[config.mk]
export PLATFORM = asap7
export DESIGN_NAME = packetizer_arbiter_std
export DESIGN_NICKNAME = d
export VERILOG_FILES = /design/src/rtl/packetizer_arbiter_std.sv
export SDC_FILE = /design/constraint.sdc
export NUM_CORES = 1
export LEC_CHECK = 0
export ABC_AREA = 1
export BUFFER_PORTS_ARGS = -buffer_cell BUFx2_ASAP7_75t_R
export CORE_MARGIN = 1
export CORE_UTILIZATION = 45
export CORNER = BC
export DETAILED_ROUTE_END_ITERATION = 10
export PLACE_DENSITY = 0.84
export SLEW_MARGIN = 20
export SYNTH_ARGS = -nofsm -noshare
export SYNTH_HDL_FRONTEND = slang
export SYNTH_SLANG_ARGS = --single-unit
[constraint.sdc]
# times in ps, capacitances in fF
create_clock -name clk -period 310 [get_ports clk]
set_input_delay 15.5 -clock clk [delete_from_list [all_inputs] [get_ports clk]]
set_output_delay 15.5 -clock clk [all_outputs]
set_load 10 [all_outputs]
[src/rtl/packetizer_arbiter_std.sv]
// Round-robin arbiter that shares one packetizer input port between NUM_REQ requesters,
// with optional per-requester burst lock capped at MAX_BURST words and a registered output.
module packetizer_arbiter_std #(
  parameter int NUM_REQ          = 4,
  parameter int WIDTH_IN         = 12,
  parameter int ADDRESS_WIDTH    = 4,
  parameter int VC_ADDRESS_WIDTH = 1,
  parameter int MAX_BURST        = 4,
  parameter int REQ_IDX_WIDTH    = $clog2(NUM_REQ)
) (
  input  logic                                  clk,
  input  logic                                  rst_n,
  input  logic [NUM_REQ*WIDTH_IN-1:0]           req_data_in,
  input  logic [NUM_REQ*ADDRESS_WIDTH-1:0]      req_dst_in,
  input  logic [NUM_REQ*VC_ADDRESS_WIDTH-1:0]   req_vc_in,
  input  logic [NUM_REQ-1:0]                    req_lock_in,
  input  logic [NUM_REQ-1:0]                    req_valid_in,
  output logic [NUM_REQ-1:0]                    req_ready_out,
  output logic [WIDTH_IN-1:0]                   data_out,
  output logic [ADDRESS_WIDTH-1:0]              dst_out,
  output logic [VC_ADDRESS_WIDTH-1:0]           vc_out,
  output logic                                  valid_out,
  input  logic                                  ready_in,
  output logic [REQ_IDX_WIDTH-1:0]              src_out
);

  localparam int CNT_W = $clog2(MAX_BURST + 1);

  typedef enum logic {ARB, LOCKED} state_t;

  state_t                   state_q, state_d;
  logic [REQ_IDX_WIDTH-1:0] rr_ptr_q, rr_ptr_d;
  logic [REQ_IDX_WIDTH-1:0] owner_q, owner_d;
  logic [CNT_W-1:0]         burst_cnt_q, burst_cnt_d;

  logic [NUM_REQ-1:0]       grant;
  logic [REQ_IDX_WIDTH-1:0] grant_idx;
  logic [REQ_IDX_WIDTH-1:0] scan;
  logic                     grant_any;
  logic                     load_en;
  logic                     xfer;

  logic                        vld_p1;
  logic [WIDTH_IN-1:0]         data_p1;
  logic [ADDRESS_WIDTH-1:0]    dst_p1;
  logic [VC_ADDRESS_WIDTH-1:0] vc_p1;
  logic [REQ_IDX_WIDTH-1:0]    src_p1;

  // Explicit compare so non-power-of-2 NUM_REQ wraps correctly.
  function automatic logic [REQ_IDX_WIDTH-1:0] wrap_inc(input logic [REQ_IDX_WIDTH-1:0] idx);
    if (idx == REQ_IDX_WIDTH'(NUM_REQ - 1)) return '0;
    return idx + REQ_IDX_WIDTH'(1);
  endfunction

  always_comb begin
    grant     = '0;
    grant_idx = '0;
    grant_any = 1'b0;
    scan      = rr_ptr_q;
    if (state_q == LOCKED) begin
      grant_idx = owner_q;
      grant_any = 1'b1;
    end else begin
      for (int k = 0; k < NUM_REQ; k++) begin
        if (!grant_any && req_valid_in[scan]) begin
          grant_any = 1'b1;
          grant_idx = scan;
        end
        scan = wrap_inc(scan);
      end
    end
    if (grant_any) grant[grant_idx] = 1'b1;
  end

  assign load_en       = !vld_p1 || ready_in;
  assign req_ready_out = (rst_n && load_en) ? grant : '0;
  assign xfer          = rst_n && load_en && grant_any && req_valid_in[grant_idx];

  always_comb begin
    state_d     = state_q;
    rr_ptr_d    = rr_ptr_q;
    owner_d     = owner_q;
    burst_cnt_d = burst_cnt_q;
    if (xfer) begin
      case (state_q)
        ARB: begin
          if (req_lock_in[grant_idx] && MAX_BURST > 1) begin
            state_d     = LOCKED;
            owner_d     = grant_idx;
            burst_cnt_d = CNT_W'(1);
          end else begin
            rr_ptr_d = wrap_inc(grant_idx);
          end
        end
        LOCKED: begin
          burst_cnt_d = burst_cnt_q + CNT_W'(1);
          if (!req_lock_in[grant_idx] || (burst_cnt_q + CNT_W'(1)) == CNT_W'(MAX_BURST)) begin
            state_d     = ARB;
            rr_ptr_d    = wrap_inc(grant_idx);
            burst_cnt_d = '0;
          end
        end
        default: state_d = ARB;
      endcase
    end
  end

  always_ff @(posedge clk) begin
    if (!rst_n) begin
      state_q     <= ARB;
      rr_ptr_q    <= '0;
      owner_q     <= '0;
      burst_cnt_q <= '0;
    end else begin
      state_q     <= state_d;
      rr_ptr_q    <= rr_ptr_d;
      owner_q     <= owner_d;
      burst_cnt_q <= burst_cnt_d;
    end
  end

  // Stage p1: output register, reloaded on the same edge it drains.
  always_ff @(posedge clk) begin
    if (!rst_n) begin
      vld_p1  <= 1'b0;
      data_p1 <= '0;
      dst_p1  <= '0;
      vc_p1   <= '0;
      src_p1  <= '0;
    end else if (xfer) begin
      vld_p1  <= 1'b1;
      data_p1 <= req_data_in[grant_idx*WIDTH_IN +: WIDTH_IN];
      dst_p1  <= req_dst_in[grant_idx*ADDRESS_WIDTH +: ADDRESS_WIDTH];
      vc_p1   <= req_vc_in[grant_idx*VC_ADDRESS_WIDTH +: VC_ADDRESS_WIDTH];
      src_p1  <= grant_idx;
    end else if (ready_in) begin
      vld_p1  <= 1'b0;
    end
  end

  assign valid_out = vld_p1;
  assign data_out  = data_p1;
  assign dst_out   = dst_p1;
  assign vc_out    = vc_p1;
  assign src_out   = src_p1;

endmodule

[asap7_excerpts/config.mk]
# Some lines of asap7/config.mk
# The design's config.mk overrides what is set with ?=.
export DONT_USE_CELLS          = *x1p*_ASAP7* *xp*_ASAP7*
export DONT_USE_CELLS          += SDF* ICG*
export PLACE_DENSITY ?= 0.60
export MIN_ROUTING_LAYER       ?= M2
export MIN_CLK_ROUTING_LAYER   ?= M4
export MAX_ROUTING_LAYER       ?= M7
[asap7_excerpts/tech.lef]
# Some lines of asap7/lef/asap7_tech_1x_201209.lef
LAYER M1
  TYPE ROUTING ;
  DIRECTION VERTICAL ;
  PITCH 0.036 ;
  WIDTH 0.018 ;
END M1
LAYER M2
  TYPE ROUTING ;
  DIRECTION HORIZONTAL ;
  WIDTH 0.018 ;
  PITCH 0.045 0.036 ;
END M2
LAYER M3
  TYPE ROUTING ;
  DIRECTION VERTICAL ;
  PITCH 0.036 ;
  WIDTH 0.018 ;
END M3
LAYER M4
  TYPE ROUTING ;
  DIRECTION HORIZONTAL ;
  PITCH 0.048 ;
  WIDTH 0.024 ;
END M4
LAYER M5
  TYPE ROUTING ;
  DIRECTION VERTICAL ;
  PITCH 0.048 ;
  WIDTH 0.024 ;
END M5
LAYER M6
  TYPE ROUTING ;
  DIRECTION HORIZONTAL ;
  PITCH 0.064 ;
  WIDTH 0.032 ;
END M6
LAYER M7
  TYPE ROUTING ;
  DIRECTION VERTICAL ;
  PITCH 0.064 ;
  WIDTH 0.032 ;
  TYPE ROUTING ;
  DIRECTION VERTICAL ;
END M7
# Some lines of asap7/lef/asap7sc7p5t_28_R_1x_220121a.lef
SITE asap7sc7p5t
  CLASS CORE ;
  SIZE 0.054 BY 0.270 ;
END asap7sc7p5t
[asap7_excerpts/setRC.tcl]
# Some lines of asap7/setRC.tcl
# kohm/um and fF/um, for estimates until the routed wires are extracted.
set_layer_rc -layer M2 -resistance 4.62311E-02 -capacitance 1.84542E-01
set_layer_rc -layer M3 -resistance 3.63251E-02 -capacitance 1.53955E-01
set_layer_rc -layer M4 -resistance 2.03083E-02 -capacitance 1.89434E-01
set_layer_rc -layer M5 -resistance 1.93005E-02 -capacitance 1.71593E-01
set_layer_rc -layer M6 -resistance 1.18619E-02 -capacitance 1.76146E-01
set_layer_rc -layer M7 -resistance 1.25311E-02 -capacitance 1.47030E-01
set_wire_rc -signal -resistance 3.23151E-02 -capacitance 1.73323E-01
set_wire_rc -clock -resistance 5.13971E-02 -capacitance 1.44549E-01
[asap7_excerpts/cells.lib]
/* Excerpt of the cell library that the flow read, with its values unchanged. Cells: for some kinds
   of gate, the type with the most instances after synthesis of the first run. It also covers part
   of the worst setup path after layout of the first run. Delay tables are given for some arcs of
   that path, cut to the rows and columns near its slews and loads. Where several tables fit an
   arc's edges, the slowest sets its delay; tables that set no delay on this path are left out.
   Further tables are examples, with their first few index points only. Units and nominal
   conditions, the same in each file, are given once. Everything else is left out. */
/* asap7/lib/NLDM/asap7sc7p5t_AO_RVT_FF_nldm_211120.lib.gz */
library (asap7sc7p5t_AO_RVT_FF_nldm_211120) {
  delay_model : table_lookup;
  capacitive_load_unit (1,ff);
  leakage_power_unit : "1pW";
  time_unit : "1ps";
  voltage_unit : "1V";
  nom_temperature : 0;
  nom_voltage : 0.77;
  operating_conditions (PVT_0P77V_0C) {
    process : 1;
    temperature : 0;
    voltage : 0.77;
  }
  lu_table_template (delay_template_7x7_x1) {
    variable_1 : input_net_transition;
    variable_2 : total_output_net_capacitance;
  }
  power_lut_template (power_template_7x7_x1) {
    variable_1 : input_transition_time;
    variable_2 : total_output_net_capacitance;
  }
  cell (AO21x1_ASAP7_75t_R) {
    area : 0.08748;
    leakage_power () {
      value : 82.0151;
    }
    pin (Y) {
      direction : output;
      function : "(A1 * A2) + (B)";
      internal_power () {
        related_pin : "B";
        when : "(!A1 * !A2)";
        rise_power (power_template_7x7_x1) {
          index_1 ("5, 10");
          index_2 ("0.72, 1.44, 2.88");
          values ( \
            "0.124563, 0.130423, 0.135505", \
            "0.118582, 0.123404, 0.128664" \
          );
        }
      }
    }
    pin (A1) {
      direction : input;
      capacitance : 0.620008;
    }
    pin (A2) {
      direction : input;
      capacitance : 0.634173;
    }
    pin (B) {
      direction : input;
      capacitance : 0.634463;
    }
  }
  cell (AOI21x1_ASAP7_75t_R) {
    area : 0.11664;
    pin (Y) {
      direction : output;
      function : "(!A1 * !B) + (!A2 * !B)";
      timing () {
        related_pin : "B";
        timing_sense : negative_unate;
        timing_type : combinational;
        when : "(A1 * !A2)";
        cell_rise (delay_template_7x7_x1) {
          index_1 ("5, 10, 20");
          index_2 ("2.88, 5.76");
          values ( \
            "13.229, 20.5693", \
            "14.6989, 22.0752", \
            "17.8818, 25.2913" \
          );
        }
      }
    }
    pin (A1) {
      direction : input;
      capacitance : 1.23979;
    }
    pin (A2) {
      direction : input;
      capacitance : 1.08977;
    }
    pin (B) {
      direction : input;
      capacitance : 1.24162;
    }
  }
}
/* asap7/lib/NLDM/asap7sc7p5t_INVBUF_RVT_FF_nldm_220122.lib.gz */
library (asap7sc7p5t_INVBUF_RVT_FF_nldm_211120) {
  lu_table_template (delay_template_7x7_x1) {
    variable_1 : input_net_transition;
    variable_2 : total_output_net_capacitance;
  }
  cell (BUFx6f_ASAP7_75t_R) {
    area : 0.1458;
    pin (Y) {
      direction : output;
      function : "A";
      timing () {
        related_pin : "A";
        timing_sense : positive_unate;
        timing_type : combinational;
        cell_rise (delay_template_7x7_x1) {
          index_1 ("5, 10, 20, 40");
          index_2 ("2.88, 5.76, 11.52, 23.04");
          values ( \
            "11.1796, 12.8783, 15.8158, 21.211", \
            "12.7552, 14.4453, 17.3573, 22.7503", \
            "15.2904, 17.0001, 19.9247, 25.3504", \
            "18.7636, 20.5212, 23.5191, 28.9429" \
          );
        }
      }
    }
    pin (A) {
      direction : input;
      capacitance : 1.33316;
    }
  }
  cell (INVx1_ASAP7_75t_R) {
    area : 0.04374;
    leakage_power () {
      value : 32.6162;
    }
    pin (Y) {
      direction : output;
      function : "!A";
    }
    pin (A) {
      direction : input;
      capacitance : 0.683716;
    }
  }
}
/* asap7/lib/NLDM/asap7sc7p5t_OA_RVT_FF_nldm_211120.lib.gz */
library (asap7sc7p5t_OA_RVT_FF_nldm_211120) {
  lu_table_template (delay_template_7x7_x1) {
    variable_1 : input_net_transition;
    variable_2 : total_output_net_capacitance;
  }
  cell (OAI21x1_ASAP7_75t_R) {
    area : 0.11664;
    pin (Y) {
      direction : output;
      function : "(!A1 * !A2) + (!B)";
      timing () {
        related_pin : "A1";
        timing_sense : negative_unate;
        timing_type : combinational;
        cell_rise (delay_template_7x7_x1) {
          index_1 ("5, 10, 20, 40");
          index_2 ("2.88, 5.76");
          values ( \
            "13.247, 20.5936", \
            "14.7337, 22.0504", \
            "17.9575, 25.3339", \
            "23.2044, 31.831" \
          );
        }
      }
    }
    pin (A1) {
      direction : input;
      capacitance : 1.23921;
    }
    pin (A2) {
      direction : input;
      capacitance : 1.07892;
    }
    pin (B) {
      direction : input;
      capacitance : 1.37889;
    }
  }
}
/* asap7/lib/NLDM/asap7sc7p5t_SIMPLE_RVT_FF_nldm_211120.lib.gz */
library (asap7sc7p5t_SIMPLE_RVT_FF_nldm_250407) {
  lu_table_template (delay_template_7x7) {
    variable_1 : input_net_transition;
    variable_2 : total_output_net_capacitance;
  }
  power_lut_template (power_template_7x7) {
    variable_1 : input_transition_time;
    variable_2 : total_output_net_capacitance;
  }
  cell (AND3x1_ASAP7_75t_R) {
    area : 0.08748;
    cell_leakage_power : 64.4823;
    leakage_power () {
      value : 64.4823;
    }
    pin (Y) {
      direction : output;
      function : "(A * B * C)";
    }
    pin (A) {
      direction : input;
      capacitance : 0.653322;
    }
    pin (B) {
      direction : input;
      capacitance : 0.612447;
    }
    pin (C) {
      direction : input;
      capacitance : 0.645417;
    }
  }
  cell (NAND2x2_ASAP7_75t_R) {
    area : 0.1458;
    pin (Y) {
      direction : output;
      function : "(!A) + (!B)";
      timing () {
        related_pin : "A";
        timing_sense : negative_unate;
        timing_type : combinational;
        cell_rise (delay_template_7x7) {
          index_1 ("10, 20, 40");
          index_2 ("2.88, 5.76");
          values ( \
            "11.3785, 15.3199", \
            "14.6549, 18.7669", \
            "19.5022, 24.8643" \
          );
        }
      }
    }
    pin (A) {
      direction : input;
      capacitance : 2.09909;
    }
    pin (B) {
      direction : input;
      capacitance : 2.22176;
    }
  }
  cell (NOR2x1_ASAP7_75t_R) {
    area : 0.08748;
    cell_leakage_power : 45.8729;
    leakage_power () {
      value : 45.8729;
    }
    pin (Y) {
      direction : output;
      function : "(!A * !B)";
      internal_power () {
        related_pin : "B";
        rise_power (power_template_7x7) {
          index_1 ("5, 10");
          index_2 ("0.72, 1.44, 2.88");
          values ( \
            "0.582777, 0.596245, 0.607077", \
            "0.567803, 0.578972, 0.593691" \
          );
        }
      }
    }
    pin (A) {
      direction : input;
      capacitance : 1.08944;
    }
    pin (B) {
      direction : input;
      capacitance : 1.10419;
    }
  }
  cell (NOR2x2_ASAP7_75t_R) {
    area : 0.1458;
    pin (Y) {
      direction : output;
      function : "(!A * !B)";
      timing () {
        related_pin : "B";
        timing_sense : negative_unate;
        timing_type : combinational;
        cell_rise (delay_template_7x7) {
          index_1 ("10, 20, 40");
          index_2 ("1.44, 2.88");
          values ( \
            "7.48035, 9.57951", \
            "9.25752, 12.0381", \
            "11.6423, 15.2468" \
          );
        }
      }
    }
    pin (A) {
      direction : input;
      capacitance : 2.10831;
    }
    pin (B) {
      direction : input;
      capacitance : 2.22658;
    }
  }
}
# Cells and area after synthesis of the first run, for the excerpt's cell types

Cells by type:

| cell type        | count | area (µm²) |
|---|---|---|
| AO21x1           | 57    | 4.986 |
| NOR2x1           | 47    | 4.112 |
| AOI21x1          | 44    | 5.132 |
| INVx1            | 42    | 1.837 |
| AND3x1           | 38    | 3.324 |
| OAI21x1          | 21    | 2.449 |
| BUFx6f           | 2     | 0.292 |
| NAND2x2          | 1     | 0.146 |
| other types (16) | 110   | 16.461 |
| all cells        | 362   | 38.739 |

# Worst setup path after layout of the first run, arc by arc

Loads are pin plus wire capacitance. Wire resistance can move a delay away from a plain table lookup.

Path type: register -> register
Launch clock arrival: 38.9 ps

Arc by arc:

| cell type | timing arc | edges        | input wire delay (ps) | slew at the input (ps) | fanout | output load (fF) | arc delay (ps) | output arrival (ps) |
|---|---|---|---|---|---|---|---|---|
| DFFHQNx1  | CLK -> QN  | rise -> rise | 0.0                   | 34.4                   | 1      | 1.40             | 43.7           | 82.6 |
| BUFx6f    | A -> Y     | rise -> rise | 0.1                   | 17.0                   | 7      | 12.38            | 19.0           | 101.7 |
| BUFx6f    | A -> Y     | rise -> rise | 1.3                   | 17.2                   | 4      | 5.72             | 16.1           | 119.1 |
| NOR2x1    | A -> Y     | rise -> fall | 0.4                   | 9.6                    | 2      | 3.68             | 15.3           | 134.8 |
| NOR2x2    | B -> Y     | fall -> rise | 0.4                   | 26.1                   | 2      | 2.86             | 12.8           | 148.0 |
| NAND2x1   | B -> Y     | rise -> fall | 0.5                   | 16.7                   | 1      | 1.28             | 8.8            | 157.3 |
| AOI21x1   | B -> Y     | fall -> rise | 0.1                   | 11.2                   | 3      | 3.28             | 16.0           | 173.4 |
| NAND2x1   | B -> Y     | rise -> fall | 0.2                   | 24.8                   | 1      | 1.41             | 10.3           | 183.9 |
| NAND2x1   | B -> Y     | fall -> rise | 0.2                   | 13.4                   | 1      | 1.54             | 11.1           | 195.2 |
| OAI21x1   | A2 -> Y    | rise -> fall | 0.2                   | 15.6                   | 2      | 3.07             | 12.9           | 208.3 |
| NAND2x2   | A -> Y     | fall -> rise | 0.2                   | 20.2                   | 2      | 3.81             | 15.9           | 224.5 |
| BUFx6f    | A -> Y     | rise -> rise | 0.2                   | 28.8                   | 3      | 4.44             | 17.6           | 242.4 |
| BUFx6f    | A -> Y     | rise -> rise | 0.4                   | 8.7                    | 4      | 6.25             | 14.1           | 256.9 |
| NOR2x2    | B -> Y     | rise -> fall | 0.4                   | 9.9                    | 1      | 1.49             | 7.2            | 264.5 |
| OAI21x1   | A1 -> Y    | fall -> rise | 0.2                   | 15.0                   | 2      | 3.05             | 16.6           | 281.3 |
| AOI21x1   | A1 -> Y    | rise -> fall | 0.3                   | 26.4                   | 6      | 5.83             | 22.6           | 304.2 |
| NAND2x1   | B -> Y     | fall -> rise | 0.9                   | 33.8                   | 2      | 2.36             | 19.0           | 324.2 |
| NAND2x1   | A -> Y     | rise -> fall | 0.2                   | 22.9                   | 1      | 1.14             | 9.0            | 333.3 |
| AOI21x1   | A2 -> Y    | fall -> rise | 0.1                   | 11.4                   | 1      | 0.77             | 9.2            | 342.6 |

Arrival: 342.6 ps
Required time: 337.7 ps
Path slack: -4.9 ps

==> results of run 1 <==
-- synthesized netlist by cell type --
| master | number |
|---|---|
| BUFx12f | 1 |
| INVx1 | 42 |
| DFFHQNx1 | 28 |
| AOI211x1 | 1 |
| AND3x1 | 38 |
| NOR2x1 | 47 |
| AOI22x1 | 1 |
| BUFx4f | 1 |
| BUFx2 | 12 |
| XNOR2x2 | 1 |
| OAI21x1 | 21 |
| NAND2x2 | 1 |
| BUFx3 | 6 |
| INVx2 | 2 |
| NAND3x1 | 9 |
| BUFx6f | 2 |
| XOR2x2 | 1 |
| AO21x1 | 57 |
| NAND2x1 | 36 |
| AND2x2 | 5 |
| AOI21x1 | 44 |
| INVx5 | 1 |
| OA21x2 | 3 |
| NOR3x1 | 2 |
-- final timing paths --
check	endpoint	slack (ps)
max	burst_cnt_q[0]	-5
min	data_out[9]	-0.7
max reg2reg	burst_cnt_q[0]	-5
min reg2reg	burst_cnt_q[2]	38
-- cells in the final DEF, fill, tap and decap left out, types with 3 or more instances in the layout --
cell type	n
BUFx2	106
AO21x1	57
NOR2x1	45
AOI21x1	45
INVx1	41
AND3x1	38
BUFx3	37
NAND2x1	28
DFFHQNx1	28
OAI21x1	21
BUFx6f	17
NAND2x2	9
NAND3x1	9
AND2x2	4
OA21x2	3
-- cells by family (layout without fill, tap and decap cells) --
group                     count (synthesis)  after routing  synth area share
AOI/OAI and AO/OA                       127            128            0.3406
xor gates and xnor gates                  2              2          0.008280
buffers and inverters                    67            209            0.1065
DFF                                      28             28            0.2108
and+or+nand+nor                         138            138            0.3338
-- layout make-up --
type | count | area [sq um] | share of cell area
clock buffer | 4 | 0.3353 | 0.006252
tap | 68 | 1.983 | 0.03697
sequential | 28 | 8.165 | 0.1522
inverter | 45 | 2.100 | 0.03914
multi-input combinational | 268 | 27.21 | 0.5072
timing repair buffer | 160 | 13.85 | 0.2582
-- worst max-delay path, cell delays in order, from the launching register on --
cell and delay [ps]:
DFFHQNx1 44, BUFx6f 19, BUFx6f 16, NOR2x1 15
NOR2x2 13, NAND2x1 9, AOI21x1 16, NAND2x1 10
NAND2x1 11, OAI21x1 13, NAND2x2 16, BUFx6f 18
BUFx6f 14, NOR2x2 7, OAI21x1 17, AOI21x1 23
NAND2x1 19, NAND2x1 9, AOI21x1 9
-- through the flow --
step                      hold WS [ps]  setup TNS [ps]  cell area [sq um]  total power [mW]
after floorplan                  14.57               0              38.74             1.553
after detailed placement         34.40               0              48.48             1.797
after global routing           -0.2472          -246.7              53.64             2.161
after CTS                       0.8254         -0.4377              50.96             1.966
after global placement           34.34               0              48.48             1.780
final                          -0.6850          -36.59              53.64             2.098
-- where the power goes --
part | switching, mW | internal, mW | total [mW]
clock network | 0.0418 | 0.0211 | 0.0629
logic | 1.03 | 0.715 | 1.75
registers | 0.0382 | 0.248 | 0.286
total | 1.11 | 0.984 | 2.10
-- sequential cells by signal, indices dropped and copies added, names as in the netlist --
signal       flops
dst_out          4
state_q          1
owner_q          2
rr_ptr_q         2
vc_out           1
src_out          2
burst_cnt_q      3
data_out        12
valid_out        1
-- routing by layer --
metal	vias up	part of all wire	GRT usage
M7	-	0	0
M6	0	0	0
M5	0	0.066	0.02916
M4	74	0.096	0.02841
M3	233	0.52	0.2051
M2	1912	0.32	0.1867
M1	1484	-	-
-- repair_timing --
item	4_1_cts	5_1_grt
setup buffers	14	15
hold buffers	2	3
pin swaps	8	27
hold endpoints to repair	3	3
cloned	1	1
gates resized for setup	14	23
endpoints found under the setup margin	7	31
==> flow_summary.json, run 1 <==
{
  "status": "finished, violations left",
  "violations": "negative hold slack, negative setup slack",
  "cts-root-buf": "BUFx2",
  "layout.nets": 585,
  "rows": 34,
  "max-slew-margin-rel": 0.7252,
  "rsz0062_at_grt": "true",
  "wirelength_m2_microns": 333,
  "m3_wirelength_microns": 537,
  "yosysSeqAreaShare": 0.2108,
  "grt_start_max_net_pins": 26,
  "drc_errors": 0,
  "worst_slack_ps": -4.938,
  "dr_total_vias": 3703,
  "ys_types": 24,
  "worstSetupStartpointType": "flop",
  "startpoint": "rr_ptr_q[0]",
  "whs_path_depth": 4,
  "worstPathArrival_ps": 343,
  "floorplan.io_pins": 103,
  "grt_pass1_wl_microns": 1548,
  "setup_viol": 17,
  "powerDensity_nw_per_um2": 39120,
  "period_share": 1.016,
  "final_max_slew_viol_count": 0,
  "synth_area_leader_cell": "DFFHQNx1",
  "cts_tree": "done",
  "crit_fanout": 7,
  "grt_pass1_vias": 3579,
  "clock.fmax_mhz": 3175,
  "yosysWarnings": 1,
  "antennaDiodeCount": 0,
  "drt_iter0_markers": 111,
  "die-area_sq_um": 127.2,
  "dr_wl_m4_microns": 100,
  "syn_to_final_growth_pct": 38.46,
  "clockBufferDepth": 2,
  "rr_startpoint": "rr_ptr_q[0]",
  "port_buffers": 102,
  "rr_worst_depth": 18,
  "cap_violations": 0,
  "cts_buffers": 3,
  "drive_gt1_frac": 0.3743,
  "detail_route.wl_per_cell_microns": 1.817,
  "clk_pin_slew_worst_paths_ps": 35,
  "dp_slack_ps": 1.056,
  "firstDrtPassIters": 2,
  "initial_core_util": 0.4570,
  "grt_use_total": 0.09325,
  "place_hpwl_microns": 760.3,
  "via_per_inst": 6.462,
  "path_class": "reg2reg",
  "synth_fp_nets": 441,
  "final_antenna_net_count": 0,
  "ir_worst_vdd_mv": 10.82,
  "place_congestion": 0.5542,
  "netlist_area_sq_um": 38.74,
  "fillerInstances": 423,
  "skew_ps": 3.626,
  "finalHoldViolCount": 1,
  "layout.cells.non_filler": 573,
  "syn_avg_cell_area_sq_um": 0.1070,
  "hold_slack_ps": -0.6850,
  "synth-seq-cells": 28,
  "cts_max_level": 1,
  "clock-sinks": 28,
  "fin_crit_ps": 314.9,
  "min_from": "req_data_in[21]",
  "core_region_area_sq_um": 84.77,
  "routed_wirelength_microns": 1041,
  "synth_top_area_frac": 0.2108,
  "endpoint_kind": "flop",
  "dp_cells": 534,
  "die_x_microns": 11.28,
  "synth_cells": 362,
  "hold_class": "in2reg",
  "synthTopCellsByArea": "DFFHQNx1, AOI21x1, AO21x1",
  "die_y_microns": 11.28,
  "final_util": 0.6328,
  "grt_overflow_total": 0,
  "tightestPinTransition_ps": 87.92,
  "required_ps": 338,
  "p_leak_nw": 34.76,
  "clock_latency_ps": 39
}
(Power assumes the default switching activity.)
==> run 2, diff against run 1 <==
SETUP_SLACK_MARGIN = 15.0   (was default)
==> run 2 against run 1 <==
- the flow finishes with violations (negative setup slack)
- critical path depth rose by 1
- utilization down 0.67 points
- sequential power grew 2%
- cell area down 1.1%
- total power is 1.5% higher
- routed wire length shrank 2.4%
- worst setup slack lost 8.9 ps
- final cell count shrank 1.0%
- highest routed layer unchanged
==> flow_summary.json, run 2 (synthesis gave the netlist of run 1 again) <==
{
  "endpoint_kind": "flop",
  "hold_end": "dst_out[2]",
  "tightestPinTransition_ps": 87.56,
  "dpl_cell_area_sq_um": 48.60,
  "drive_gt1_frac": 0.3647,
  "cts_tree": "done",
  "place_hpwl_microns": 759.1,
  "clockBufferDepth": 2,
  "status": "finished, violations left",
  "ir_worst_vdd_mv": 11.23,
  "power.switching_mw": 1.122,
  "grt_start_max_net_pins": 26,
  "final_antenna_net_count": 0,
  "rr_worst_depth": 19,
  "port_buffers": 102,
  "powerDensity_nw_per_um2": 40110,
  "grt_pass1_wl_microns": 1559,
  "firstDrtPassIters": 4,
  "path_class": "reg2reg",
  "p_leak_nw": 34.01,
  "period_share": 1.045,
  "layout_commonest_cell": "BUFx2",
  "cellInternalPower_mw": 1.007,
  "final_area_sq_um": 53.07,
  "die-area_sq_um": 127.2,
  "worstPathArrival_ps": 351,
  "antennaDiodeCount": 0,
  "finalHoldViolCount": 0,
  "dr_total_vias": 3601,
  "floorplan.io_pins": 103,
  "worst-r2r-setup-slack_ps": -14,
  "largest_reg_flops": 12,
  "final_max_slew_viol_count": 0,
  "die_y_microns": 11.28,
  "max_stage_delay_ps": 49,
  "place_congestion": 0.5404,
  "worst_slack_ps": -13.87,
  "grt_pass1_vias": 3711,
  "clock_latency_ps": 38,
  "swShare": 0.5272,
  "rr_endpoint": "rr_ptr_q[1]",
  "required_ps": 337,
  "cts-root-buf": "BUFx2",
  "grt_use_total": 0.09321,
  "detail_route.wl_per_cell_microns": 1.792,
  "whs_path_depth": 4,
  "layout.nets": 580,
  "hold_class": "in2reg",
  "grt_overflow_total": 0,
  "cts_max_level": 1,
  "rr_startpoint": "rr_ptr_q[0]",
  "syn_to_final_growth_pct": 37.00,
  "setup_viol": 32,
  "initial_core_util": 0.4570,
  "drc_errors": 0,
  "drt_iter0_markers": 67,
  "core_region_area_sq_um": 84.77,
  "worstSetupStartpointType": "flop",
  "cap_violations": 0,
  "fin_crit_ps": 323.9,
  "crit_fanout": 7,
  "worstPathCellList": "BUFx6f, INVx5, NAND2x1, NAND2x1, NAND2x2, AOI21x1, NAND2x1, NAND2x1, OAI21x1, BUFx3, BUFx6f, AOI21x1, INVx1, AOI21x1, OAI21x1, NOR2x1, BUFx3, NAND2x1, AOI21x1",
  "routed_wirelength_microns": 1016,
  "clk_pin_slew_worst_paths_ps": 35,
  "rsz0062_at_grt": "true",
  "final_util": 0.6261,
  "pwr-share-seq": 0.136,
  "clockPowerShare": 0.025,
  "slowest_stage": "DFFHQNx1",
  "power_frac_comb": 0.839,
  "min_from": "req_dst_in[2]",
  "final_cell_mix": "BUFx2, AO21x1, AOI21x1, INVx1, NOR2x1",
  "skew_ps": 4.802,
  "via_per_inst": 6.351,
  "cts_buffers": 3,
  "max-slew-margin-rel": 0.7264,
  "violations": "negative setup slack",
  "clock-sinks": 28,
  "die_x_microns": 11.28,
  "rows": 34,
  "clock.fmax_mhz": 3088,
  "path_common_cell": "NAND2x1"
}
run 2: power groups by stage:
stage / combinational [mW] / clock [mW] / sequential (mW)
3_5_place_dp: 1.51 / 0 / 0.296
2_1_floorplan: 1.28 / 0 / 0.283
3_3_place_gp: 1.49 / 0 / 0.295
4_1_cts: 1.68 / 0.0518 / 0.290
6_report: 1.79 / 0.0525 / 0.291
5_1_grt: 1.85 / 0.0557 / 0.294
run 2: how the worst max path moves through the flow:
stage / depth (start not counted) / endpoint / slack [ps] / from
floorplan: 13 / data_out[0] / 15 / rr_ptr_q[0]
global placement: 15 / dst_out[2] / 7 / rr_ptr_q[0]
detailed placement: 16 / burst_cnt_q[1] / 0.01 / rr_ptr_q[0]
CTS: 18 / owner_q[1] / -2 / rr_ptr_q[0]
global route: 19 / rr_ptr_q[1] / -20 / rr_ptr_q[0]
finish: 19 / rr_ptr_q[1] / -14 / rr_ptr_q[0]
run 2: per-layer routing:
layer | vias up | routed length (microns) | GRT usage
M6 | 0 | 0 | 0
M2 | 1809 | 329 | 0.1863
M3 | 249 | 521 | 0.2069
M7 | - | 0 | 0
M1 | 1471 | - | -
M4 | 72 | 93 | 0.02777
M5 | 0 | 72 | 0.02782
run 2: stage by stage:
| stage | setup TNS (ps) | cells | hold slack (ps) | total power [mW] | setup WS [ps] |
|---|---|---|---|---|---|
| finish | -169.5 | 567 | 1.659 | 2.129 | -13.87 |
| detailed placement | 0 | 534 | 33.97 | 1.804 | 0.01155 |
| floorplan | 0 | 362 | 14.57 | 1.564 | 14.54 |
| global placement | 0 | 534 | 33.73 | 1.789 | 7.012 |
| global route | -449.0 | 567 | 1.678 | 2.197 | -20.46 |
| CTS | -8.822 | 559 | 2.278 | 2.019 | -1.820 |
run 2: repair_timing:
| item | in CTS | in global routing |
|---|---|---|
| gates cloned | 3 | 0 |
| hold buffers | 2 | 0 |
| setup endpoints to repair | 31 | 32 |
| setup buffers | 17 | 8 |
| hold endpoints to repair | 3 | 0 |
| pin swaps | 29 | 20 |
| gates resized for setup | 30 | 10 |
run 2: final cells by class:
cell class | instances | area [sq um]
fill | 417 | 31.70
multi-input combinational | 267 | 27.03
timing repair buffer | 156 | 13.59
sequential | 28 | 8.165
inverter | 45 | 2.085
tap | 68 | 1.983
clock buffer | 3 | 0.2187
run 2: critical path: cells and delay by family, from the launching register on:
kind / cells / cell delay (ps)
buf+inv: 6 / 91
simple gates: 7 / 87
compound gates: 6 / 79
flops: 1 / 49
==> run 3, diff against run 2 <==
CELL_PAD_IN_SITES_DETAIL_PLACEMENT = 0   (was default)
CELL_PAD_IN_SITES_GLOBAL_PLACEMENT = 1   (was default)
CORE_UTILIZATION = 35   (was 45)
PLACE_DENSITY = 0.87   (was 0.84)
==> run 3 against run 2 <==
- the flow still finishes with violations (negative setup slack)
- clock-buffer cell count is 1 higher
- maximum frequency up 4.3%
- combinational power rose by 8%
- utilization decreased by 10 points
- global-route usage is 1.1 points lower
- die area increased by 23%
- non-clock buffer count grew 25
- sequential cell count unchanged
- sequential power is 2% lower
- via count increased by 3.0%
- worst setup slack better by 13 ps
- sequential share of layout area decreased by 0.83 points
- critical endpoint is now owner_q[0]
- largest cell class unchanged
==> flow_summary.json, run 3 (synthesis gave the netlist of run 1 again) <==
{
  "required_ps": 337,
  "cellInternalPower_mw": 1.116,
  "ir_worst_vdd_mv": 12.44,
  "grt_pass1_vias": 3732,
  "port_buffers": 102,
  "grt_overflow_total": 0,
  "crit_family": "compound AO/OA/AOI/OAI gates",
  "max_stage_delay_ps": 47,
  "period_share": 1.002,
  "status": "finished, violations left",
  "m3_wirelength_microns": 546,
  "groute.layer.m3.usage": 0.1767,
  "rows": 38,
  "place_congestion": 0.5523,
  "final_util": 0.5220,
  "path_class": "reg2reg",
  "drt_iter0_markers": 48,
  "clockBufferDepth": 2,
  "dpl_cell_area_sq_um": 49.06,
  "powerDensity_nw_per_um2": 40560,
  "cts_tree": "done",
  "drive_gt1_frac": 0.3973,
  "die_x_microns": 12.52,
  "worst_slack_ps": -0.5373,
  "place_hpwl_microns": 784,
  "max-slew-margin-rel": 0.8194,
  "endpoint_kind": "flop",
  "cts_buffers": 3,
  "power.switching_mw": 1.159,
  "grt_pass1_wl_microns": 1660,
  "core_region_area_sq_um": 107.5,
  "dr_total_vias": 3709,
  "layout_commonest_cell": "BUFx2",
  "clock.fmax_mhz": 3220,
  "power_frac_comb": 0.847,
  "syn_to_final_growth_pct": 44.83,
  "hold_class": "in2reg",
  "violations": "negative setup slack",
  "routed_wirelength_microns": 1087,
  "rsz0062_at_grt": "true",
  "grt_use_total": 0.08231,
  "layout.nets": 606,
  "dr_wl_m4_microns": 103,
  "largest_reg_flops": 12,
  "p_leak_nw": 36.79,
  "clock-sinks": 28,
  "via_per_inst": 6.161,
  "floorplan.io_pins": 103,
  "cts-root-buf": "BUFx2",
  "grt_start_max_net_pins": 26,
  "worstSetupStartpointType": "flop",
  "cap_violations": 0,
  "clock_latency_ps": 39,
  "clk_pin_slew_worst_paths_ps": 35,
  "cts_max_level": 1,
  "clockPowerShare": 0.028,
  "drc_errors": 0,
  "critPathBufInv": 4,
  "grt_busiest_layer": "M3",
  "worstPathArrival_ps": 337,
  "wirelength_m2_microns": 367,
  "tightestPinTransition_ps": 57.79,
  "setup_viol": 1,
  "crit_fanout": 6,
  "antennaDiodeCount": 0,
  "firstDrtPassIters": 3,
  "fin_crit_ps": 310.5,
  "swShare": 0.5094,
  "detail_route.wl_per_cell_microns": 1.806,
  "final_cell_mix": "BUFx2, AO21x1, BUFx3, AOI21x1",
  "fillerInstances": 567,
  "m2_usage": 0.1725,
  "initial_core_util": 0.3604,
  "pwr-share-seq": 0.125,
  "use_m4": 0.02474,
  "final_antenna_net_count": 0,
  "final_max_slew_viol_count": 0,
  "skew_ps": 3.392,
  "die_y_microns": 12.52,
  "die-area_sq_um": 156.8,
  "slowest_stage": "DFFHQNx1",
  "total_power_mw": 2.275,
  "worstPathCellList": "BUFx6f, XOR2x2, OAI21x1, AOI21x1, NAND2x1, NAND2x1, OAI21x1, NAND2x2, BUFx6f, BUFx6f, NOR2x2, OAI21x1, BUFx3, AOI21x1, AO21x1, AOI21x1",
  "final_area_sq_um": 56.10,
  "finalHoldViolCount": 0
}
-- run 3: worst reg2reg max path, delay by kind of cell, from the launching register on --
| family | cells | stage delay [ps] |
|---|---|---|
| compound gates | 7 | 107 |
| xor+xnor | 1 | 34 |
| buf+inv | 4 | 69 |
| flops | 1 | 47 |
| simple gates | 4 | 42 |
-- run 3: final cells by class --
| class | count | area [sq um] | share of cell area |
|---|---|---|---|
| flip-flops and latches | 28 | 8.165 | 0.1455 |
| well taps | 76 | 2.216 | 0.03950 |
| repair buffers | 181 | 16.10 | 0.2869 |
| inverters | 45 | 2.085 | 0.03716 |
| clock buffers | 4 | 0.3353 | 0.005977 |
| multi-input cells | 268 | 27.21 | 0.4849 |
-- run 3: path summary, 6_finish.rpt --
path,slack (ps),cells past startpoint,to,from
worst max register to register,-0.5,16,owner_q[0],rr_ptr_q[0]
worst max-delay path,-0.5,16,owner_q[0],rr_ptr_q[0]
worst min-delay path,0.3,4,data_out[0],req_data_in[0]
worst min register to register,39,1,burst_cnt_q[2],burst_cnt_q[2]
-- run 3: routing by layer --
metal  vias up  share of wire
M1        1526              -
M2        1894           0.34
M3         223           0.50
M4          66          0.095
M5           0          0.063
M6           0              0
M7           -              0
-- run 3: power groups by stage --
| stage | sequential (mW) | combinational (mW) | clock, mW |
|---|---|---|---|
| global placement | 0.291 | 1.52 | 0 |
| finish | 0.285 | 1.93 | 0.0631 |
| detailed placement | 0.291 | 1.53 | 0 |
| global route | 0.289 | 1.99 | 0.0672 |
| CTS | 0.285 | 1.76 | 0.0641 |
| floorplan | 0.283 | 1.28 | 0 |
-- run 3: stage by stage --
step                instances  setup slack [ps]  hold WS, ps  setup TNS (ps)
global route              602            -8.116       0.1455          -121.1
detailed placement        544             8.758        34.81               0
CTS                       581             3.777       0.3278               0
floorplan                 362             14.54        14.57               0
global placement          544             12.05        34.67               0
finish                    602           -0.5373       0.2670         -0.5373
-- run 3: timing repair --
item                                    4_1_cts  5_1_grt
endpoints found under the hold margin         4        3
setup buffers                                25       16
pin swaps                                    29       13
hold buffers                                  3        3
endpoints found under the setup margin       30       31
gates resized for setup                      30       17
gates cloned                                  5        2
